This run uses the ASAP7 PDK with modified .lib files. The gates' delay, capacitance and power values were changed, so the results differ from those of the original ASAP7. The other PDK files (.lef, .gds, wire RC) are unchanged.

`config.mk`:
```
export PLATFORM = asap7
export DESIGN_NAME = dadda_mul_arbiter
export DESIGN_NICKNAME = d
export VERILOG_FILES = /design/src/rtl/dadda_mul_arbiter.sv
export SDC_FILE = /design/constraint.sdc
export NUM_CORES = 1
export LEC_CHECK = 0
export BUFFER_PORTS_ARGS = -buffer_cell BUFx2_ASAP7_75t_R
export CORE_MARGIN = 2
export CORE_UTILIZATION = 45
export CORNER = TC
export DETAILED_ROUTE_END_ITERATION = 8
export HOLD_SLACK_MARGIN = 3.0
export MAX_ROUTING_LAYER = M5
export PLACE_DENSITY_LB_ADDON = 0.2
export SKIP_LAST_GASP = 1
export SLEW_MARGIN = 5
export SYNTH_ARGS = -nofsm -noshare
export SYNTH_HDL_FRONTEND = slang
export SYNTH_SLANG_ARGS = --single-unit
export TC_NLDM_LIB_FILES = /design/modified/asap7sc7p5t_AO_RVT_TT_nldm_211120.lib /design/modified/asap7sc7p5t_INVBUF_RVT_TT_nldm_220122.lib /design/modified/asap7sc7p5t_OA_RVT_TT_nldm_211120.lib /design/modified/asap7sc7p5t_SIMPLE_RVT_TT_nldm_211120.lib /design/modified/asap7sc7p5t_SEQ_RVT_TT_nldm_220123.lib
```
`constraint.sdc`:
```
# times in ps, capacitances in fF
create_clock -name clk -period 2460 [get_ports clk]
set_clock_uncertainty 5 [all_clocks]
set_input_delay 123 -clock clk [delete_from_list [all_inputs] [get_ports clk]]
set_output_delay 123 -clock clk [all_outputs]
set_load 0.5 [all_outputs]
```
`src/rtl/dadda_mul_arbiter.sv`:
```
// Round-robin arbiter sharing one 16x16 Dadda multiplier among NUM_REQ valid/ready requesters.
// The product is registered and returned with the requester id on a single response channel.
module dadda_mul_arbiter #(
    parameter int unsigned NUM_REQ = 4,
    parameter int unsigned ID_W    = 2
) (
    input  logic                    clk,
    input  logic                    rst_n,
    input  logic [NUM_REQ-1:0]      req_valid,
    output logic [NUM_REQ-1:0]      req_ready,
    input  logic [16*NUM_REQ-1:0]   req_a,
    input  logic [16*NUM_REQ-1:0]   req_b,
    output logic                    resp_valid,
    input  logic                    resp_ready,
    output logic [31:0]             resp_product,
    output logic [ID_W-1:0]         resp_id,
    output logic                    busy,
    output logic [15:0]             op_count
);

    typedef enum logic [1:0] {StIdle, StMul, StDone} state_e;

    state_e          r_state;
    state_e          w_state_next;
    logic [ID_W-1:0] r_ptr;
    logic [ID_W-1:0] r_id;
    logic [15:0]     r_op_a;
    logic [15:0]     r_op_b;
    logic            r_resp_valid;
    logic [31:0]     r_resp_product;
    logic [ID_W-1:0] r_resp_id;
    logic [15:0]     r_op_count;

    logic            w_win_found;
    logic [ID_W-1:0] w_win_id;
    logic [15:0]     w_sel_a;
    logic [15:0]     w_sel_b;
    logic            w_accept;
    logic [31:0]     w_product;

    // Target row heights of the Dadda reduction sequence down to two rows.
    function automatic int stage_height(input int s);
        case (s)
            0:       return 13;
            1:       return 9;
            2:       return 6;
            3:       return 4;
            4:       return 3;
            default: return 2;
        endcase
    endfunction

    // Each stage compresses only enough row triples (in parallel) to reach the next height.
    function automatic logic [31:0] dadda_mul16(input logic [15:0] a, input logic [15:0] b);
        logic [31:0] rows [16];
        logic [31:0] nr   [16];
        logic [31:0] x;
        logic [31:0] y;
        logic [31:0] z;
        int          n;
        int          tgt;
        int          c;
        for (int i = 0; i < 16; i++) begin
            rows[i] = b[i] ? (32'(a) << i) : 32'd0;
        end
        n = 16;
        for (int s = 0; s < 6; s++) begin
            tgt = stage_height(s);
            c   = n - tgt;
            for (int j = 0; j < 16; j++) begin
                nr[j] = 32'd0;
            end
            for (int j = 0; j < 5; j++) begin
                if (j < c) begin
                    x         = rows[3*j];
                    y         = rows[3*j+1];
                    z         = rows[3*j+2];
                    nr[2*j]   = x ^ y ^ z;
                    nr[2*j+1] = ((x & y) | (x & z) | (y & z)) << 1;
                end
            end
            for (int j = 0; j < 16; j++) begin
                if (j >= 3*c && j < n) begin
                    nr[j-c] = rows[j];
                end
            end
            rows = nr;
            n    = tgt;
        end
        return rows[0] + rows[1];
    endfunction

    assign w_product = dadda_mul16(r_op_a, r_op_b);

    // Search starts just past the last grantee so it gets lowest priority.
    always_comb begin
        logic [ID_W-1:0] idx;
        w_win_found = 1'b0;
        w_win_id    = '0;
        for (int unsigned k = 1; k <= NUM_REQ; k++) begin
            idx = ID_W'((32'(r_ptr) + k) % NUM_REQ);
            if (!w_win_found && req_valid[idx]) begin
                w_win_found = 1'b1;
                w_win_id    = idx;
            end
        end
    end

    always_comb begin
        w_sel_a = '0;
        w_sel_b = '0;
        for (int i = 0; i < int'(NUM_REQ); i++) begin
            if (w_win_id == ID_W'(i)) begin
                w_sel_a = req_a[16*i +: 16];
                w_sel_b = req_b[16*i +: 16];
            end
        end
    end

    assign w_accept = (r_state == StIdle) && w_win_found;

    always_ff @(posedge clk or negedge rst_n) begin
        if (!rst_n) begin
            r_state <= StIdle;
        end else begin
            r_state <= w_state_next;
        end
    end

    always_comb begin
        w_state_next = r_state;
        case (r_state)
            StIdle:  if (w_accept) w_state_next = StMul;
            StMul:   w_state_next = StDone;
            StDone:  if (r_resp_valid && resp_ready) w_state_next = StIdle;
            default: w_state_next = StIdle;
        endcase
    end

    always_comb begin
        req_ready = '0;
        busy      = (r_state != StIdle);
        if (w_accept) begin
            req_ready[w_win_id] = 1'b1;
        end
    end

    always_ff @(posedge clk or negedge rst_n) begin
        if (!rst_n) begin
            r_ptr          <= ID_W'(NUM_REQ - 1);
            r_id           <= '0;
            r_op_a         <= '0;
            r_op_b         <= '0;
            r_resp_valid   <= 1'b0;
            r_resp_product <= '0;
            r_resp_id      <= '0;
            r_op_count     <= '0;
        end else begin
            if (w_accept) begin
                r_op_a <= w_sel_a;
                r_op_b <= w_sel_b;
                r_id   <= w_win_id;
                r_ptr  <= w_win_id;
            end
            if (r_state == StMul) begin
                r_resp_product <= w_product;
                r_resp_id      <= r_id;
                r_resp_valid   <= 1'b1;
            end
            if (r_state == StDone && r_resp_valid && resp_ready) begin
                r_resp_valid <= 1'b0;
                r_op_count   <= r_op_count + 16'd1;
            end
        end
    end

    assign resp_valid   = r_resp_valid;
    assign resp_product = r_resp_product;
    assign resp_id      = r_resp_id;
    assign op_count     = r_op_count;

endmodule

```
`asap7_excerpts/config.mk`:
```
# Some lines of asap7/config.mk
# The design's config.mk overrides what is set with ?=.
export DONT_USE_CELLS          = *x1p*_ASAP7* *xp*_ASAP7*
export DONT_USE_CELLS          += SDF* ICG*
export IO_PLACER_H             ?= M4
export IO_PLACER_V             ?= M5
export MIN_ROUTING_LAYER       ?= M2
export MIN_CLK_ROUTING_LAYER   ?= M4
export MAX_ROUTING_LAYER       ?= M7
```
`asap7_excerpts/tech.lef`:
```
# Some lines of asap7/lef/asap7_tech_1x_201209.lef
LAYER M1
  TYPE ROUTING ;
  DIRECTION VERTICAL ;
  PITCH 0.036 ;
  WIDTH 0.018 ;
END M1
LAYER M2
  TYPE ROUTING ;
  DIRECTION HORIZONTAL ;
  WIDTH 0.018 ;
  PITCH 0.045 0.036 ;
END M2
LAYER M3
  TYPE ROUTING ;
  DIRECTION VERTICAL ;
  PITCH 0.036 ;
  WIDTH 0.018 ;
END M3
LAYER M4
  TYPE ROUTING ;
  DIRECTION HORIZONTAL ;
  PITCH 0.048 ;
  WIDTH 0.024 ;
END M4
LAYER M5
  TYPE ROUTING ;
  DIRECTION VERTICAL ;
  PITCH 0.048 ;
  WIDTH 0.024 ;
END M5
LAYER M6
  TYPE ROUTING ;
  DIRECTION HORIZONTAL ;
  PITCH 0.064 ;
  WIDTH 0.032 ;
END M6
LAYER M7
  TYPE ROUTING ;
  DIRECTION VERTICAL ;
  PITCH 0.064 ;
  WIDTH 0.032 ;
  TYPE ROUTING ;
  DIRECTION VERTICAL ;
END M7
# Some lines of asap7/lef/asap7sc7p5t_28_R_1x_220121a.lef
SITE asap7sc7p5t
  CLASS CORE ;
  SIZE 0.054 BY 0.270 ;
END asap7sc7p5t
```
`asap7_excerpts/setRC.tcl`:
```
# Some lines of asap7/setRC.tcl
# kohm/um and fF/um, for estimates until the routed wires are extracted.
set_layer_rc -layer M2 -resistance 4.62311E-02 -capacitance 1.84542E-01
set_layer_rc -layer M3 -resistance 3.63251E-02 -capacitance 1.53955E-01
set_layer_rc -layer M4 -resistance 2.03083E-02 -capacitance 1.89434E-01
set_layer_rc -layer M5 -resistance 1.93005E-02 -capacitance 1.71593E-01
set_layer_rc -layer M6 -resistance 1.18619E-02 -capacitance 1.76146E-01
set_layer_rc -layer M7 -resistance 1.25311E-02 -capacitance 1.47030E-01
set_wire_rc -signal -resistance 3.23151E-02 -capacitance 1.73323E-01
set_wire_rc -clock -resistance 5.13971E-02 -capacitance 1.44549E-01
```
`asap7_excerpts/modified/cells.lib`:
```
/* modified .lib: these are not the original PDK's values */
/* Excerpt of the modified library that the flow read. Cells: for some kinds of gate, the type with
   the most instances after synthesis of run 1. Some cells of the worst setup path after synthesis
   of run 1 are included. Some of that path's arcs have their delay table, with only the index
   points near the path's slews and loads. Of an arc's conditions, only those that set its delay on
   the path are kept. The other tables are samples, cut to their first index points. All files have
   the units and conditions of the first. Other cells, attributes and tables are omitted. */
/* /design/modified/asap7sc7p5t_AO_RVT_TT_nldm_211120.lib (modified) */
library (asap7sc7p5t_AO_RVT_TT_nldm_211120) {
  delay_model : table_lookup;
  capacitive_load_unit (1,ff);
  leakage_power_unit : "1pW";
  time_unit : "1ps";
  voltage_unit : "1V";
  nom_voltage : 0.7;
  lu_table_template (delay_template_7x7_x1) {
    variable_1 : input_net_transition;
    variable_2 : total_output_net_capacitance;
  }
  cell (AO21x1_ASAP7_75t_R) {
    area : 0.08748;
    leakage_power () {
      value : 146.813;
    }
    pin (Y) {
      direction : output;
      function : "(A1 * A2) + (B)";
      timing () {
        related_pin : "A2";
        timing_sense : positive_unate;
        timing_type : combinational;
        cell_rise (delay_template_7x7_x1) {
          index_1 ("5, 10, 20");
          index_2 ("0.72, 1.44");
          values ( \
            "22.6851, 27.1419", \
            "24.7444, 29.1921", \
            "28.6512, 33.0827" \
          );
        }
      }
    }
    pin (A1) {
      direction : input;
      capacitance : 0.528224;
    }
    pin (A2) {
      direction : input;
      capacitance : 0.541519;
    }
    pin (B) {
      direction : input;
      capacitance : 0.5422;
    }
  }
}
/* /design/modified/asap7sc7p5t_INVBUF_RVT_TT_nldm_220122.lib (modified) */
library (asap7sc7p5t_INVBUF_RVT_TT_nldm_211120) {
  lu_table_template (delay_template_7x7_x1) {
    variable_1 : input_net_transition;
    variable_2 : total_output_net_capacitance;
  }
  cell (BUFx2_ASAP7_75t_R) {
    area : 0.0729;
    leakage_power () {
      value : 144.612;
    }
    pin (Y) {
      direction : output;
      function : "A";
      timing () {
        related_pin : "A";
        timing_sense : positive_unate;
        timing_type : combinational;
        cell_fall (delay_template_7x7_x1) {
          index_1 ("5, 10, 20, 40, 80");
          index_2 ("1.44, 2.88, 5.76, 11.52");
          values ( \
            "16.6221, 19.3659, 24.1025, 32.8128", \
            "18.1389, 20.9022, 25.6393, 34.3501", \
            "21.4509, 24.1372, 28.814, 37.6166", \
            "27.2442, 30.0794, 34.8351, 43.5811", \
            "35.2355, 38.2902, 43.2907, 52.1311" \
          );
        }
      }
    }
    pin (A) {
      direction : input;
      capacitance : 0.416738;
    }
  }
  cell (INVx1_ASAP7_75t_R) {
    area : 0.04374;
    leakage_power () {
      value : 42.4618;
    }
    pin (Y) {
      direction : output;
      function : "!A";
      timing () {
        related_pin : "A";
        timing_sense : negative_unate;
        timing_type : combinational;
        cell_rise (delay_template_7x7_x1) {
          index_1 ("10, 20, 40");
          index_2 ("1.44, 2.88");
          values ( \
            "13.126, 19.5636", \
            "17.2535, 23.916", \
            "23.3894, 31.9068" \
          );
        }
      }
    }
    pin (A) {
      direction : input;
      capacitance : 0.595131;
    }
  }
}
/* /design/modified/asap7sc7p5t_OA_RVT_TT_nldm_211120.lib (modified) */
library (asap7sc7p5t_OA_RVT_TT_nldm_211120) {
  lu_table_template (delay_template_7x7_x1) {
    variable_1 : input_net_transition;
    variable_2 : total_output_net_capacitance;
  }
  cell (OA21x2_ASAP7_75t_R) {
    area : 0.10206;
    leakage_power () {
      value : 268.511;
    }
    pin (Y) {
      direction : output;
      function : "(A1 * B) + (A2 * B)";
    }
    pin (A1) {
      direction : input;
      capacitance : 0.449294;
    }
    pin (A2) {
      direction : input;
      capacitance : 0.473762;
    }
    pin (B) {
      direction : input;
      capacitance : 0.46385;
    }
  }
  cell (OAI21x1_ASAP7_75t_R) {
    area : 0.11664;
    pin (Y) {
      direction : output;
      function : "(!A1 * !A2) + (!B)";
      timing () {
        related_pin : "B";
        timing_sense : negative_unate;
        timing_type : combinational;
        when : "(!A1 * A2)";
        cell_rise (delay_template_7x7_x1) {
          index_1 ("10, 20, 40");
          index_2 ("0.72, 1.44, 2.88");
          values ( \
            "7.2224, 8.7641, 11.5341", \
            "9.55738, 11.6627, 15.0939", \
            "12.7136, 15.7129, 20.4388" \
          );
        }
      }
    }
    pin (A1) {
      direction : input;
      capacitance : 0.901044;
    }
    pin (A2) {
      direction : input;
      capacitance : 0.771523;
    }
    pin (B) {
      direction : input;
      capacitance : 1.01306;
    }
  }
}
/* /design/modified/asap7sc7p5t_SIMPLE_RVT_TT_nldm_211120.lib (modified) */
library (asap7sc7p5t_SIMPLE_RVT_TT_nldm_211120) {
  lu_table_template (delay_template_7x7_x1) {
    variable_1 : input_net_transition;
    variable_2 : total_output_net_capacitance;
  }
  power_lut_template (power_template_7x7_x1) {
    variable_1 : input_transition_time;
    variable_2 : total_output_net_capacitance;
  }
  cell (AND2x2_ASAP7_75t_R) {
    area : 0.08748;
    leakage_power () {
      value : 158.773;
    }
    pin (Y) {
      direction : output;
      function : "(A * B)";
      timing () {
        related_pin : "A";
        timing_sense : positive_unate;
        timing_type : combinational;
        cell_rise (delay_template_7x7_x1) {
          index_1 ("5, 10");
          index_2 ("1.44, 2.88, 5.76");
          values ( \
            "22.1724, 26.261, 33.3645", \
            "23.5545, 27.6308, 34.7616" \
          );
        }
      }
    }
    pin (A) {
      direction : input;
      capacitance : 0.333495;
    }
    pin (B) {
      direction : input;
      capacitance : 0.363162;
    }
  }
  cell (FAx1_ASAP7_75t_R) {
    area : 0.20412;
    leakage_power () {
      value : 328.893;
    }
    pin (CON) {
      direction : output;
      function : "(!A * !B) + (!A * !CI) + (!B * !CI)";
      internal_power () {
        related_pin : "CI";
        when : "(!A * B)";
        rise_power (power_template_7x7_x1) {
          index_1 ("5, 10, 20");
          index_2 ("0.72, 1.44");
          values ( \
            "0.18538, 0.1861", \
            "0.184069, 0.184702", \
            "0.180067, 0.181989" \
          );
        }
      }
    }
    pin (SN) {
      direction : output;
      function : "(A * B * !CI) + (A * !B * CI) + (!A * B * CI) + (!A * !B * !CI)";
    }
    pin (A) {
      direction : input;
      capacitance : 1.75388;
    }
    pin (B) {
      direction : input;
      capacitance : 1.91684;
    }
    pin (CI) {
      direction : input;
      capacitance : 1.43468;
    }
  }
  cell (MAJx2_ASAP7_75t_R) {
    area : 0.13122;
    pin (Y) {
      direction : output;
      function : "(A * B) + (A * C) + (B * C)";
      timing () {
        related_pin : "C";
        timing_sense : positive_unate;
        timing_type : combinational;
        when : "(!A * B)";
        cell_fall (delay_template_7x7_x1) {
          index_1 ("5, 10, 20, 40");
          index_2 ("1.44, 2.88");
          values ( \
            "25.2054, 28.5082", \
            "26.7165, 30.0233", \
            "29.3937, 32.7013", \
            "34.2443, 37.5414" \
          );
        }
      }
    }
    pin (A) {
      direction : input;
      capacitance : 0.573713;
    }
    pin (B) {
      direction : input;
      capacitance : 1.0826;
    }
    pin (C) {
      direction : input;
      capacitance : 0.92065;
    }
  }
  cell (NAND2x1_ASAP7_75t_R) {
    area : 0.08748;
    leakage_power () {
      value : 96.7096;
    }
    pin (Y) {
      direction : output;
      function : "(!A) + (!B)";
      timing () {
        related_pin : "A";
        timing_sense : negative_unate;
        timing_type : combinational;
        cell_rise (delay_template_7x7_x1) {
          index_1 ("5, 10");
          index_2 ("0.72, 1.44, 2.88");
          values ( \
            "12.4525, 16.0096, 22.9474", \
            "14.511, 18.1848, 25.0994" \
          );
        }
      }
    }
    pin (A) {
      direction : input;
      capacitance : 0.901067;
    }
    pin (B) {
      direction : input;
      capacitance : 0.901201;
    }
  }
  cell (NOR2x1_ASAP7_75t_R) {
    area : 0.08748;
    leakage_power () {
      value : 70.574;
    }
    pin (Y) {
      direction : output;
      function : "(!A * !B)";
      timing () {
        related_pin : "A";
        timing_sense : negative_unate;
        timing_type : combinational;
        cell_fall (delay_template_7x7_x1) {
          index_1 ("10, 20, 40");
          index_2 ("1.44, 2.88, 5.76");
          values ( \
            "10.4889, 14.3492, 22.0661", \
            "13.3057, 17.2507, 24.8375", \
            "17.8118, 22.7327, 30.6055" \
          );
        }
      }
      internal_power () {
        related_pin : "B";
        rise_power (power_template_7x7_x1) {
          index_1 ("5, 10");
          index_2 ("0.72, 1.44, 2.88");
          values ( \
            "0.132287, 0.13488, 0.136743", \
            "0.128093, 0.132082, 0.133189" \
          );
        }
      }
    }
    pin (A) {
      direction : input;
      capacitance : 0.811102;
    }
    pin (B) {
      direction : input;
      capacitance : 0.823916;
    }
  }
  cell (OR2x2_ASAP7_75t_R) {
    area : 0.08748;
    leakage_power () {
      value : 142.677;
    }
    pin (Y) {
      direction : output;
      function : "(A) + (B)";
      timing () {
        related_pin : "A";
        timing_sense : positive_unate;
        timing_type : combinational;
        cell_fall (delay_template_7x7_x1) {
          index_1 ("20, 40");
          index_2 ("1.44, 2.88, 5.76");
          values ( \
            "25.0878, 28.2394, 33.4709", \
            "29.3635, 32.5417, 37.8307" \
          );
        }
      }
    }
    pin (A) {
      direction : input;
      capacitance : 0.420575;
    }
    pin (B) {
      direction : input;
      capacitance : 0.432234;
    }
  }
  cell (TIEHIx1_ASAP7_75t_R) {
    area : 0.04374;
    leakage_power () {
      value : 1.0785;
    }
    pin (H) {
      direction : output;
      function : "1";
    }
  }
  cell (XNOR2x2_ASAP7_75t_R) {
    area : 0.16038;
    leakage_power () {
      value : 298.037;
    }
    pin (Y) {
      direction : output;
      function : "(A * B) + (!A * !B)";
      timing () {
        related_pin : "B";
        timing_sense : positive_unate;
        timing_type : combinational;
        when : "A";
        cell_rise (delay_template_7x7_x1) {
          index_1 ("10, 20, 40");
          index_2 ("1.44, 2.88, 5.76");
          values ( \
            "22.9039, 26.524, 32.7335", \
            "26.0795, 29.6798, 35.8834", \
            "31.698, 35.3483, 41.5449" \
          );
        }
      }
    }
    pin (A) {
      direction : input;
      capacitance : 0.768397;
    }
    pin (B) {
      direction : input;
      capacitance : 0.742875;
    }
  }
}
/* /design/modified/asap7sc7p5t_SEQ_RVT_TT_nldm_220123.lib (modified) */
library (asap7sc7p5t_SEQ_RVT_TT_nldm_220123) {
  lu_table_template (delay_template_7x7) {
    variable_1 : input_net_transition;
    variable_2 : total_output_net_capacitance;
  }
  power_lut_template (passive_power_template_7x1) {
    variable_1 : input_transition_time;
  }
  cell (DFFASRHQNx1_ASAP7_75t_R) {
    area : 0.37908;
    leakage_power () {
      value : 288.555;
    }
    pin (QN) {
      direction : output;
      function : "IQN";
      timing () {
        related_pin : "CLK";
        timing_sense : non_unate;
        timing_type : rising_edge;
        cell_fall (delay_template_7x7) {
          index_1 ("5, 10, 20");
          index_2 ("2.88, 5.76");
          values ( \
            "71.9212, 86.2905", \
            "73.7716, 88.1407", \
            "77.3676, 91.7393" \
          );
        }
      }
    }
    pin (CLK) {
      direction : input;
      capacitance : 0.435125;
      internal_power () {
        when : "(!D * !RESETN * !SETN * !QN)";
        rise_power (passive_power_template_7x1) {
          index_1 ("5, 10, 20");
          values ( \
            "0.19225, 0.190158, 0.186644" \
          );
        }
      }
    }
    pin (D) {
      direction : input;
      capacitance : 0.527978;
    }
    pin (RESETN) {
      direction : input;
      capacitance : 0.695403;
    }
    pin (SETN) {
      direction : input;
      capacitance : 1.01468;
    }
    ff (IQN,IQNN) {
      clear : "!SETN";
      clocked_on : "CLK";
      next_state : "!D";
      preset : "!RESETN";
    }
  }
}
```
The following results are with the modified .lib, not the original.
Word level (Yosys, flattened, before mapping) --
Cells that the tools add are included.
Word-level totals: output and inout bits 56, word-level logic and storage cells 190, memories kept 0, memory bits (writable) 0, memory bits (read-only) 0, bits in registers 89, bits in latches 0, input port bits 135
Cells by class: div/mod/pow operators 0, mux-type cells 48, reduce and logical (&&, ||, !) cells 16, multipliers 0, equal/unequal tests 7, shift operators 0, add/sub/neg operators 6, $lt $le $gt $ge 6, bitwise operators 98
Operators by type and width (count):
- $or 31x31->31 | 7
- $and 31x31->31 | 5
- $mux 16 | 9
- $and 29x31->31 | 3
- $xor 32x32->32 | 2
- $and 30x31->31 | 2
- $and 28x29->29 | 2
- $xor 28x29->29 | 2
- $and 26x28->28 | 2
- $or 28x28->28 | 2
- $and 26x27->27 | 2
- $xor 26x27->27 | 2
- $and 25x26->26 | 2
- $xor 25x26->26 | 2
- $and 22x25->25 | 2
- $or 25x25->25 | 2
- $and 22x24->24 | 2
- $and 19x21->21 | 2
- $or 21x21->21 | 2
- $add 32x32->32 | 1
- $xor 29x32->32 | 1
- $xor 31x32->32 | 1
- $and 28x31->31 | 1
- $mux 31 | 1
- 83 further kinds | 122

Depth between registers and ports, before layout --
Gate-level depths: netlist of run 1.
word-level depth 20, gate-level depth with buffers 24, mapped depth without buffers 22

Worst setup path before layout of run 1 --
OpenSTA, ideal clock, no wires.
path type register to register, from register r_op_a[14], to register r_resp_product[30], in the netlist resp_product[30], stages on the path, launching flop included 25, data required time 2431.3 ps, period minus slack after synthesis 819.8 ps, path buffers 3, setup slack 1640.2 ps, library setup time 23.7 ps, data arrival time 791.1 ps, cell sequence DFFASRHQNx1 > BUFx2 > BUFx2 > OR2x2 > BUFx2 > FAx1 > FAx1 > OR3x1 > INVx1 > NOR2x1 > FAx1 > INVx1 > FAx1 > INVx1 > FAx1 > OR2x2 > MAJx2 > MAJx2 > MAJx2 > MAJx2 > MAJx2 > OAI21x1 > AO221x1 > XNOR2x2 > AO21x1
Between the ends: cells in the longest elaborated chain, start to end 20, elaborated cells on any way between the ends 115, those cells by class add/sub: 1; mux: 16; bitwise: 98
RTL lines:
- start: declaration | line 27 | logic [15:0] r_op_a;
- start signal: assignment | line 160 | r_op_a <= w_sel_a;
- $mux 16, or another cell as far along | line 64 | rows[i] = b[i] ? (32'(a) << i) : 32'd0;
- $and 16x17->17 / $and 16x18->18 (equally long branches) | line 79 | nr[2*j+1] = ((x & y) | (x & z) | (y & z)) << 1;
- $or 17x18->18 | line 79
- $or 18x18->18 | line 79
- $and 18x19->19 | line 79
- $or 19x21->21 | line 79
- $or 21x21->21 | line 79
- $and 21x22->22 | line 79
- (+3 left out)
- $or 26x28->28 | line 79
- $or 28x28->28 | line 79
- $and 28x29->29 | line 79
- $or 29x31->31 | line 79
- $or 31x31->31 | line 79
- $and 31x31->31 | line 79
- $or 31x31->31 (2 in series) | line 79
- $add 32x32->32 (*) | line 90 | return rows[0] + rows[1];
- end signal: assignment | line 166 | r_resp_product <= w_product;
- end: declaration | line 30 | logic [31:0] r_resp_product;
Mark *: on every way between the ends. The rest lies on a longest branch, timed or not. A chain may end at the register's enable or synchronous reset.

Final worst setup path of run 1 --
from register r_op_b[5], to register r_resp_product[28], in the netlist resp_product[28]
Between the ends: cells in the longest elaborated chain, start to end 19, elaborated cells on any way between the ends 58, those cells by class add/sub: 1; mux: 1; bitwise: 56
RTL lines:
- start: declaration | line 28 | logic [15:0] r_op_b;
- start signal: assignment | line 161 | r_op_b <= w_sel_b;
- $mux 21 (*) | line 64
- $and 19x21->21 | line 79
- $or 20x21->21 | line 79
- $or 21x21->21 | line 79
- $xor 22x24->24, or another cell as far along | line 78 | nr[2*j] = x ^ y ^ z;
- $xor 24x25->25 / $or 24x25->25 (equally long branches) | line 78, 79
- $and 21x25->25 / $or 25x25->25 (equally long branches) | line 79
- $or 22x25->25, or another cell as far along | line 79
- (+2 left out)
- $or 26x28->28 / $xor 29x31->31 (equally long branches) | line 79, 78
- $or 28x28->28 / $xor 31x32->32 (equally long branches) | line 79, 78
- $and 28x29->29 / $and 28x31->31 (equally long branches) | line 79
- $or 29x31->31 | line 79
- $or 31x31->31 | line 79
- $and 31x31->31 | line 79
- $or 31x31->31 (2 in series) | line 79
- $add 32x32->32 (*) | line 90
Marked as above.

Use of the excerpt's cells after synthesis of run 1 --
Instances and area:
- INVx1 | count 257, total area 11.241 um^2
- NOR2x1 | count 201, total area 17.583 um^2
- FAx1 | count 193, total area 39.395 um^2
- BUFx2 | count 188, total area 13.705 um^2
- OR2x2 | count 123, total area 10.760 um^2
- AO21x1 | count 102, total area 8.923 um^2
- DFFASRHQNx1 | count 89, total area 33.738 um^2
- AND2x2 | count 71, total area 6.211 um^2
- XNOR2x2 | count 67, total area 10.745 um^2
- OA21x2 | count 37, total area 3.776 um^2
- NAND2x1 | count 32, total area 2.799 um^2
- MAJx2 | count 23, total area 3.018 um^2
- OAI21x1 | count 15, total area 1.750 um^2
- TIEHIx1 | count 1, total area 0.044 um^2
- other types (29) | count 184, total area 24.174 um^2
- all cells | count 1583, total area 187.863 um^2

Cell delays on the worst setup path before layout of run 1 --
OpenSTA, ideal clock, no wires.
Launch: path type register to register, launch clock arrival 0.0 ps
Arcs:
- DFFASRHQNx1 | arc CLK to QN, edge in and out rise to fall, input transition 0.0 ps, output load 2.97 fF, arc delay 70.5 ps, output arrival 70.5 ps
- BUFx2 | arc A to Y, edge in and out fall to fall, input transition 41.5 ps, output load 6.96 fF, arc delay 37.0 ps, output arrival 107.5 ps
- BUFx2 | arc A to Y, edge in and out fall to fall, input transition 25.3 ps, output load 6.20 fF, arc delay 31.1 ps, output arrival 138.6 ps
- OR2x2 | arc A to Y, edge in and out fall to fall, input transition 22.8 ps, output load 0.42 fF, arc delay 23.4 ps, output arrival 162.0 ps
- BUFx2 | arc A to Y, edge in and out fall to fall, input transition 7.3 ps, output load 1.75 fF, arc delay 17.9 ps, output arrival 180.0 ps
- FAx1 | arc A to SN, edge in and out fall to rise, input transition 9.6 ps, output load 1.92 fF, arc delay 53.6 ps, output arrival 233.5 ps
- FAx1 | arc B to SN, edge in and out rise to fall, input transition 60.8 ps, output load 0.92 fF, arc delay 53.0 ps, output arrival 286.5 ps
- OR3x1 | arc C to Y, edge in and out fall to fall, input transition 30.9 ps, output load 0.59 fF, arc delay 29.9 ps, output arrival 316.5 ps
- INVx1 | arc A to Y, edge in and out fall to rise, input transition 10.5 ps, output load 2.21 fF, arc delay 16.8 ps, output arrival 333.3 ps
- NOR2x1 | arc A to Y, edge in and out rise to fall, input transition 24.9 ps, output load 1.75 fF, arc delay 15.3 ps, output arrival 348.6 ps
- FAx1 | arc A to CON, edge in and out fall to rise, input transition 16.6 ps, output load 1.43 fF, arc delay 26.6 ps, output arrival 375.2 ps
- FAx1 | arc CON to SN, edge in and out rise to fall, input transition 42.5 ps, output load 0.59 fF, arc delay 16.5 ps, output arrival 391.7 ps
- (+2 left out)
- INVx1 | arc A to Y, edge in and out fall to rise, input transition 27.4 ps, output load 1.75 fF, arc delay 21.1 ps, output arrival 470.1 ps
- FAx1 | arc A to SN, edge in and out rise to fall, input transition 25.1 ps, output load 2.28 fF, arc delay 67.8 ps, output arrival 537.9 ps
- OR2x2 | arc B to Y, edge in and out fall to fall, input transition 49.6 ps, output load 0.92 fF, arc delay 31.3 ps, output arrival 569.2 ps
- MAJx2 | arc C to Y, edge in and out fall to fall, input transition 9.9 ps, output load 1.24 fF, arc delay 26.2 ps, output arrival 595.4 ps
- MAJx2 | arc C to Y, edge in and out fall to fall, input transition 11.5 ps, output load 0.92 fF, arc delay 25.9 ps, output arrival 621.3 ps
- MAJx2 | arc C to Y, edge in and out fall to fall, input transition 10.4 ps, output load 1.38 fF, arc delay 26.7 ps, output arrival 648.0 ps
- MAJx2 | arc C to Y, edge in and out fall to fall, input transition 11.8 ps, output load 0.92 fF, arc delay 26.0 ps, output arrival 674.0 ps
- MAJx2 | arc C to Y, edge in and out fall to fall, input transition 10.7 ps, output load 1.41 fF, arc delay 26.8 ps, output arrival 700.9 ps
- OAI21x1 | arc B to Y, edge in and out fall to rise, input transition 12.0 ps, output load 1.20 fF, arc delay 8.8 ps, output arrival 709.6 ps
- AO221x1 | arc B2 to Y, edge in and out rise to rise, input transition 18.4 ps, output load 0.74 fF, arc delay 35.1 ps, output arrival 744.7 ps
- XNOR2x2 | arc B to Y, edge in and out rise to rise, input transition 18.6 ps, output load 0.54 fF, arc delay 23.4 ps, output arrival 768.1 ps
- AO21x1 | arc A2 to Y, edge in and out rise to rise, input transition 8.4 ps, output load 0.53 fF, arc delay 22.9 ps, output arrival 791.1 ps
End of the path: data arrival time 791.1 ps, data required time 2431.3 ps, setup slack 1640.2 ps

The following results are with the modified .lib, not the original.
==> results.py, run 1 <==
metrics = {
    "setup_path": {
        "worst_setup_path_start_kind": "register",
        "library_cell_appearing_most_often_on_the_critical_path": "FAx1_ASAP7_75t_R",
        "path_max_fanout": 19,
        "data_arrival_time_at_the_worst_slack_endpoint_ps": 937,
        "crit_chain": "NOR2x1, FAx1, FAx1, FAx1, FAx1, XOR2x1, OR4x2, AO222x2, AO21x1, OA31x2, OA21x2, OR4x1, OA211x2, XNOR2x1, AO21x2",
        "r2r_cells": 15,
        "worstPathBufferInverterCount": 0,
        "critical_path_class": "reg2reg",
        "critical_path.max_stage_delay_ps": 140,
        "worst_path_max_delay_cell": "DFFASRHQNx1_ASAP7_75t_R",
        "required_ps": 2496,
        "crit_path_end_kind": "register",
        "cp_top_family": "adder cells",
        "worstSetupPathDepth": 15,
    },
    "route": {
        "drtAntennaViolNets": 0,
        "detailroute.wirelength.m3_um": 1690,
        "remaining_drc_errors": 0,
        "detail_route.iter0.violations": 363,
        "route.m4.wl_um": 516,
        "avgRoutedWirePerCell_um": 2.07,
        "via_per_inst": 6.71,
        "dr_total_vias": 12400,
        "detailedRoute.firstPassIterationCount": 4,
        "totalWireLength_um": 3820,
        "routedLengthm2_um": 1490,
    },
    "job": {
        "drv_cap": 0,
    },
    "sta": {
        "tightestPinTransition_ps": 228,
        "report.final.slew_viol_count": 0,
        "grt_setup_unrepaired": "no",
        "fmax_ghz": 1.11,
        "finalCritPeriodShare": 0.367,
        "period_needed_ps": 902,
        "hold_ws_ps": 52.8,
        "final.setup.tns_ps": 0,
        "timing.final.hold_violations": 0,
        "max_slew_margin": 0.286,
        "setup_viol_count_final": 0,
    },
    "yosys": {
        "synth.ff_latch_count": 89,
        "fraction_of_synthesis_flops_using_an_asynchronous_set_or_reset_pin": 1.00,
        "postSynthAreaPerCell_um2": 0.119,
        "syn_area_um2": 188,
        "main_synth_ff_type": "DFFASRHQNx1_ASAP7_75t_R",
        "yosysUniqueCellTypes": 43,
        "synth_top_area_frac": 0.210,
        "synthCells": 1583,
        "largest_cells_by_area_after_synthesis": "FAx1_ASAP7_75t_R, DFFASRHQNx1_ASAP7_75t_R, NOR2x1_ASAP7_75t_R",
        "dominant_cell_type_by_area_after_synthesis": "FAx1_ASAP7_75t_R",
        "synth.yosys.seq_area_share": 0.180,
        "synthesis.yosys.warnings": 1,
    },
    "layout": {
        "layout-area-overhead-vs-synth_pct": 5.58,
        "diodes": 0,
        "layout_common_cells": "INVx1_ASAP7_75t_R, NOR2x1_ASAP7_75t_R, FAx1_ASAP7_75t_R",
        "post_route_cells_drive_above_1_share": 0.368,
        "finalNetCount": 2015,
        "most_common_cell_after_layout_fill_and_taps_aside": "INVx1_ASAP7_75t_R",
    },
    "run_status": {
        "status": "completed",
    },
    "global_route": {
        "grt.total_usage": 0.104,
        "grt_start_max_net_pins": 66,
        "grt_overflow": 0,
        "via_count_of_the_first_global_routing_pass": 12100,
        "grt_first_pass_wirelength_um": 6250,
    },
    "cts": {
        "post-cts-setup-buffer-count": 0,
        "cts_max_path_buffers": 2,
        "tritoncts": "done",
        "clock_root_buffer": "BUFx4_ASAP7_75t_R",
        "cts_buffers": 9,
        "clk_transition_reported_paths_ps": 25,
        "cts-htree-levels": 3,
        "cts.repair.resized": 0,
        "holdBufCountCts": 0,
        "clock_latency_ps": 60,
        "clock-sinks": 89,
    },
    "die": {
        "die_h_um": 24.4,
        "design.core.area_um2": 412,
        "floorplan.initialDensity": 0.456,
        "ioPinCount": 191,
        "placement_rows": 75,
        "fp.dieArea_um2": 597,
        "die_width_um": 24.4,
    },
    "worst_hold_path": {
        "whs_path_depth": 1,
        "hp-class": "reg2reg",
    },
    "placed_design": {
        "gp_routability_congestion": 0.631,
        "port_buffers": 190,
        "place.detailed.hpwl_um": 3240,
    },
}
## layout make-up
type | count | area (um^2)
fillers | 2263 | 214
flip-flops and latches | 89 | 33.7
clock inverters | 5 | 0.889
clock buffers | 10 | 1.02
multi-input cells | 1044 | 129
well taps | 150 | 4.37
inverters | 258 | 11.3
repair buffers | 196 | 14.4
tie cells | 89 | 3.89
## metrics by stage
| step | instance area [um^2] | utilization | setup slack, ps | instances |
|---|---|---|---|---|
| after floorplan | 192 | - | 1640 | 1671 |
| after global placement | 196 | 0.476 | 1565 | 1826 |
| after detailed placement | 196 | 0.476 | 1557 | 1826 |
| after CTS | 198 | 0.481 | 1555 | 1841 |
| after global routing | 198 | 0.481 | 1511 | 1841 |
| final | 198 | 0.481 | 1558 | 1841 |
## cell usage after synthesis, types with 33 or more instances
library cell / count
NOR2x1_ASAP7_75t_R: 201
XOR2x2_ASAP7_75t_R: 36
AO21x1_ASAP7_75t_R: 102
BUFx2_ASAP7_75t_R: 188
OA21x2_ASAP7_75t_R: 37
OR2x2_ASAP7_75t_R: 123
INVx1_ASAP7_75t_R: 257
DFFASRHQNx1_ASAP7_75t_R: 89
AO222x2_ASAP7_75t_R: 33
XNOR2x2_ASAP7_75t_R: 67
AND2x2_ASAP7_75t_R: 71
FAx1_ASAP7_75t_R: 193
## state kept, by name, indices dropped and copies added, names as in the netlist
signal        flops
r_ptr             2
op_count         16
resp_product     32
r_id              2
resp_valid        1
r_op_b           16
resp_id           2
r_op_a           16
r_state           2
## final timing paths
path                            startpoint          endpoint  slack (ps)
max reg2reg                      r_op_b[5]  resp_product[28]        1558
max in group asynchronous            rst_n  resp_product[31]        2238
min reg2reg                resp_product[0]   resp_product[0]          53
min in group asynchronous            rst_n        resp_id[1]          68
min                        resp_product[0]   resp_product[0]          53
max                              r_op_b[5]  resp_product[28]        1558
## cells by family after synthesis
| logic type | count (synthesis) | synth area share |
|---|---|---|
| other cells | 1 | 0.000233 |
| fa+ha+maj | 218 | 0.227 |
| compound gates | 224 | 0.134 |
| xor+xnor | 106 | 0.0907 |
| simple gates | 496 | 0.234 |
| buf+inv | 449 | 0.135 |
| flops | 89 | 0.180 |
## metal layers
layer,track usage,part of all wire,vias to the layer above
M3,0.142,0.44,686
M1,-,-,4508
M4,0.0423,0.14,79
M2,0.189,0.39,7080
M7,-,0,-
M6,-,0,0
M5,0.0211,0.032,0
Power of run 1 is not shown: default switching activity piles up to over one toggle a cycle in this logic, so the estimate is an artifact.
==> run 2, diff against run 1 <==
clock period = 865 ps   (was 2460 ps; I/O delays follow)
The following results are with the modified .lib, not the original.
==> run 2 against run 1 <==
Via count rose by 2.0%. Critical path depth rose by 4. First-iteration DRC count fell by 2.2%. Register-to-register slack got worse by 1500 ps. Clock-buffer cell count did not move. Die area did not move. Core utilization rose by 1.1 points.
==> results.py, run 2 (synthesized netlist as in run 1, its figures left out) <==
metrics = {
    "layout": {
        "post_route_cells_drive_above_1_share": 0.388,
        "finalNetCount": 2069,
        "largest_register_ff_count": 32,
        "layout-area-overhead-vs-synth_pct": 8.09,
        "layout_common_cells": "INVx1_ASAP7_75t_R, NOR2x1_ASAP7_75t_R, FAx1_ASAP7_75t_R",
        "diodes": 0,
        "most_common_cell_after_layout_fill_and_taps_aside": "INVx1_ASAP7_75t_R",
    },
    "cts": {
        "clock_latency_ps": 60,
        "cts-htree-levels": 3,
        "cts_buffers": 9,
        "cts.repair.resized": 0,
        "tritoncts": "done",
        "clock_root_buffer": "BUFx4_ASAP7_75t_R",
        "post-cts-setup-buffer-count": 0,
        "cts_max_path_buffers": 2,
        "holdBufCountCts": 1,
        "clock-sinks": 89,
        "clk_transition_reported_paths_ps": 25,
    },
    "sta": {
        "tightestPinTransition_ps": 229,
        "finalCritPeriodShare": 0.959,
        "timing.final.hold_violations": 0,
        "fmax_ghz": 1.21,
        "period_needed_ps": 829,
        "max_slew_margin": 0.284,
        "grt_setup_unrepaired": "no",
        "setup_viol_count_final": 0,
        "fin_ws_ps": 35.7,
        "report.final.slew_viol_count": 0,
        "final.setup.tns_ps": 0,
    },
    "route": {
        "dr_total_vias": 12600,
        "top_layer_used": "M5",
        "via_per_inst": 6.65,
        "avgRoutedWirePerCell_um": 2.07,
        "detail_route.iter0.violations": 355,
        "totalWireLength_um": 3920,
        "detailroute.wirelength.m3_um": 1800,
        "routedLengthm2_um": 1480,
        "route.m4.wl_um": 537,
        "detailedRoute.firstPassIterationCount": 4,
        "drtAntennaViolNets": 0,
        "remaining_drc_errors": 0,
    },
    "setup_path": {
        "critical_path_class": "reg2reg",
        "r2r_end": "resp_product[31]",
        "r2r-start": "r_op_a[11]",
        "r2r_cells": 19,
        "r2r_slack_ps": 36,
        "data_arrival_time_at_the_worst_slack_endpoint_ps": 864,
        "worst_setup_path_start_kind": "register",
        "crit_path_end_kind": "register",
        "path_max_fanout": 8,
        "required_ps": 900,
    },
    "run_status": {
        "status": "completed",
    },
    "global_route": {
        "grt_start_max_net_pins": 62,
        "via_count_of_the_first_global_routing_pass": 12100,
        "grt_first_pass_wirelength_um": 6330,
        "grt.total_usage": 0.107,
        "grt_overflow": 0,
    },
    "placed_design": {
        "port_buffers": 190,
        "place.detailed.hpwl_um": 3410,
        "gp_routability_congestion": 0.651,
        "place_worst_setup_slack_ps": 28.4,
    },
    "worst_hold_path": {
        "hp-class": "in2async",
    },
    "die": {
        "floorplan.initialDensity": 0.456,
        "fp.dieArea_um2": 597,
        "die_h_um": 24.4,
        "design.core.area_um2": 412,
        "placement_rows": 75,
        "die_width_um": 24.4,
        "ioPinCount": 191,
    },
    "job": {
        "drv_cap": 0,
    },
}
-- run 2: changes by cell type in the layout (fill, tap and decap cells not counted), sizes merged --
cell and change:
BUF +54, INV +2, CKINVDC -1
-- run 2: worst max-delay path, stage by stage, from the launching register on --
cell                     delay (ps)
DFFASRHQNx1_ASAP7_75t_R         101
OR2x2_ASAP7_75t_R                37
FAx1_ASAP7_75t_R                 64
FAx1_ASAP7_75t_R                 49
INVx1_ASAP7_75t_R                24
FAx1_ASAP7_75t_R                 40
INVx1_ASAP7_75t_R                23
FAx1_ASAP7_75t_R                 40
INVx1_ASAP7_75t_R                22
FAx1_ASAP7_75t_R                 86
XOR2x2_ASAP7_75t_R               51
AO31x2_ASAP7_75t_R               34
AND3x1_ASAP7_75t_R               30
AND4x1_ASAP7_75t_R               38
AOI21x1_ASAP7_75t_R              20
OA21x2_ASAP7_75t_R               32
OA21x2_ASAP7_75t_R               27
OA211x2_ASAP7_75t_R              31
OR3x1_ASAP7_75t_R                30
AOI22x1_ASAP7_75t_R              19
-- run 2: how the worst max path moves through the flow --
stage               start               end  cells after the start
2_1_floorplan  r_op_a[14]  resp_product[30]                     24
3_3_place_gp   r_op_a[12]  resp_product[28]                     17
3_5_place_dp    r_op_a[9]  resp_product[28]                     15
4_1_cts         r_op_a[9]  resp_product[28]                     15
5_1_grt        r_op_a[11]  resp_product[31]                     19
6_report       r_op_a[11]  resp_product[31]                     19
-- run 2: layout make-up --
type	count	area, um^2
Tap cell	150	4.37
Multi-Input combinational cell	1044	129
Tie cell	89	3.89
Timing Repair Buffer	250	19.3
Clock buffer	10	1.02
Fill cell	2241	209
Clock inverter	6	0.714
Sequential cell	89	33.7
Inverter	258	11.3
-- run 2: routing by layer --
metal  global-route usage  up-vias
M5                 0.0180        0
M2                  0.189     7199
M3                  0.153      708
M4                 0.0432       77
M7                      -        -
M1                      -     4615
M6                      -        0
-- run 2: stage by stage --
| stage | cells | util | hold slack [ps] | instance area [um^2] |
|---|---|---|---|---|
| after global placement | 1879 | 0.488 | 52.1 | 201 |
| after detailed placement | 1879 | 0.488 | 52.9 | 201 |
| after floorplan | 1671 | - | 9.72 | 192 |
| after global routing | 1896 | 0.493 | 4.09 | 203 |
| after CTS | 1896 | 0.493 | 4.74 | 203 |
| final | 1896 | 0.493 | 1.59 | 203 |
Power of run 2 is left out for the same reason.
==> run 3, diff against run 2 <==
clock period = 970 ps   (was 865 ps; I/O delays follow)
The following results are with the modified .lib, not the original.
==> run 3 against run 2 <==
Sequential cell count stayed put. Register-to-register slack better by 58 ps. Final cell count is 1.4% lower. Hold slack better by 15 ps. Die area stayed put. Setup slack better by 58 ps.
==> results.py, run 3 (synthesized netlist as in run 1, its figures left out) <==
metrics = {
    "layout": {
        "layout_common_cells": "INVx1_ASAP7_75t_R, NOR2x1_ASAP7_75t_R, FAx1_ASAP7_75t_R, BUFx2_ASAP7_75t_R, OR2x2_ASAP7_75t_R",
        "final_design_area_no_fill_um2": 200,
        "layout-area-overhead-vs-synth_pct": 6.64,
        "diodes": 0,
        "post_route_cells_drive_above_1_share": 0.378,
        "fillers": 2175,
        "largest_register_ff_count": 32,
        "most_common_cell_after_layout_fill_and_taps_aside": "INVx1_ASAP7_75t_R",
        "finalNetCount": 2045,
    },
    "route": {
        "detail_route.iter0.violations": 236,
        "drtAntennaViolNets": 0,
        "avgRoutedWirePerCell_um": 2.04,
        "totalWireLength_um": 3820,
        "via_per_inst": 6.60,
        "detailedRoute.firstPassIterationCount": 4,
        "dr_total_vias": 12300,
        "remaining_drc_errors": 0,
    },
    "cts": {
        "cts.repair.resized": 0,
        "clock-sinks": 89,
        "clock_latency_ps": 60,
        "cts_max_path_buffers": 2,
        "cts-htree-levels": 3,
        "clk_transition_reported_paths_ps": 24,
        "clock_root_buffer": "BUFx4_ASAP7_75t_R",
        "post-cts-setup-buffer-count": 0,
        "tritoncts": "done",
        "cts_buffers": 9,
    },
    "run_status": {
        "status": "completed",
    },
    "sta": {
        "hold_ws_ps": 16.9,
        "fmax_ghz": 1.14,
        "setup_viol_count_final": 0,
        "finalCritPeriodShare": 0.903,
        "period_needed_ps": 876,
        "report.final.slew_viol_count": 0,
        "grt_setup_unrepaired": "no",
        "max_slew_margin": 0.286,
        "tightestPinTransition_ps": 228,
        "final.setup.tns_ps": 0,
        "fin_ws_ps": 94.1,
        "timing.final.hold_violations": 0,
    },
    "die": {
        "die_width_um": 24.4,
        "die_h_um": 24.4,
        "ioPinCount": 191,
        "floorplan.initialDensity": 0.456,
        "placement_rows": 75,
        "fp.dieArea_um2": 597,
        "design.core.area_um2": 412,
    },
    "job": {
        "drv_cap": 0,
    },
    "setup_path": {
        "r2r_cells": 16,
        "critical_path_class": "reg2reg",
        "crit_path_end_kind": "register",
        "data_arrival_time_at_the_worst_slack_endpoint_ps": 908,
        "worst_setup_path_start_kind": "register",
        "required_ps": 1002,
        "path_max_fanout": 17,
    },
    "placed_design": {
        "place_worst_setup_slack_ps": 90.5,
        "gp_routability_congestion": 0.637,
        "dpl-instance-area_um2": 199,
        "place.detailed.hpwl_um": 3310,
        "port_buffers": 190,
    },
    "global_route": {
        "via_count_of_the_first_global_routing_pass": 12100,
        "grt.total_usage": 0.104,
        "grt_first_pass_wirelength_um": 6240,
        "grt_overflow": 0,
        "grt_start_max_net_pins": 65,
    },
    "worst_hold_path": {
        "hp-class": "in2async",
    },
}
## run 3: cell types whose count changed in the layout (fill, tap and decap cells not counted), sizes merged
cell	delta
BUF	-25
CKINVDC	-1
## run 3: per-layer routing
metal | routed length [um] | GRT usage | vias to the layer above
M4 | 478 | 0.0402 | 82
M7 | 0 | - | -
M2 | 1490 | 0.186 | 7071
M6 | 0 | - | 0
M3 | 1750 | 0.149 | 618
M5 | 100 | 0.0186 | 0
M1 | - | - | 4563
## run 3: per-stage QoR
stage / instances / util
final: 1870 / 0.486
after floorplan: 1671 / -
after detailed placement: 1853 / 0.482
after CTS: 1870 / 0.486
after global placement: 1853 / 0.482
after global routing: 1870 / 0.486
## run 3: final timing paths
kind                                      start               end  slack [ps]
worst max-delay path                  r_op_a[6]  resp_product[31]          94
worst min-delay path                      rst_n        r_op_b[15]          17
worst max register to register        r_op_a[6]  resp_product[31]          94
worst min register to register  resp_product[0]   resp_product[0]          52
max in group asynchronous                 rst_n  resp_product[30]         808
min in group clk                     resp_ready       op_count[0]          29
## run 3: timing repair
action,CTS,global route
endpoints found under the hold margin,25,0
hold buffers,3,0
setup endpoints to repair,0,0
## run 3: worst max-delay path, cell delays in order (launching register included)
cell	delay, ps
DFFASRHQNx1_ASAP7_75t_R	128
NOR2x1_ASAP7_75t_R	31
FAx1_ASAP7_75t_R	58
FAx1_ASAP7_75t_R	69
FAx1_ASAP7_75t_R	72
FAx1_ASAP7_75t_R	70
FAx1_ASAP7_75t_R	87
INVx1_ASAP7_75t_R	51
AO31x2_ASAP7_75t_R	46
AND3x1_ASAP7_75t_R	31
AND4x1_ASAP7_75t_R	38
AOI21x1_ASAP7_75t_R	21
OA21x2_ASAP7_75t_R	33
OA21x2_ASAP7_75t_R	27
OA211x2_ASAP7_75t_R	32
OR3x1_ASAP7_75t_R	29
AOI22x1_ASAP7_75t_R	19
## run 3: cell type report
class / count / area, um^2 / area share
Tap cell: 150 / 4.37 / 0.0218
Clock buffer: 9 / 0.919 / 0.00459
Clock inverter: 5 / 0.394 / 0.00197
Inverter: 258 / 11.3 / 0.0564
Timing Repair Buffer: 226 / 17.0 / 0.0846
Sequential cell: 89 / 33.7 / 0.168
Tie cell: 89 / 3.89 / 0.0194
Multi-Input combinational cell: 1044 / 129 / 0.643
Power of run 3 is left out for the same reason.
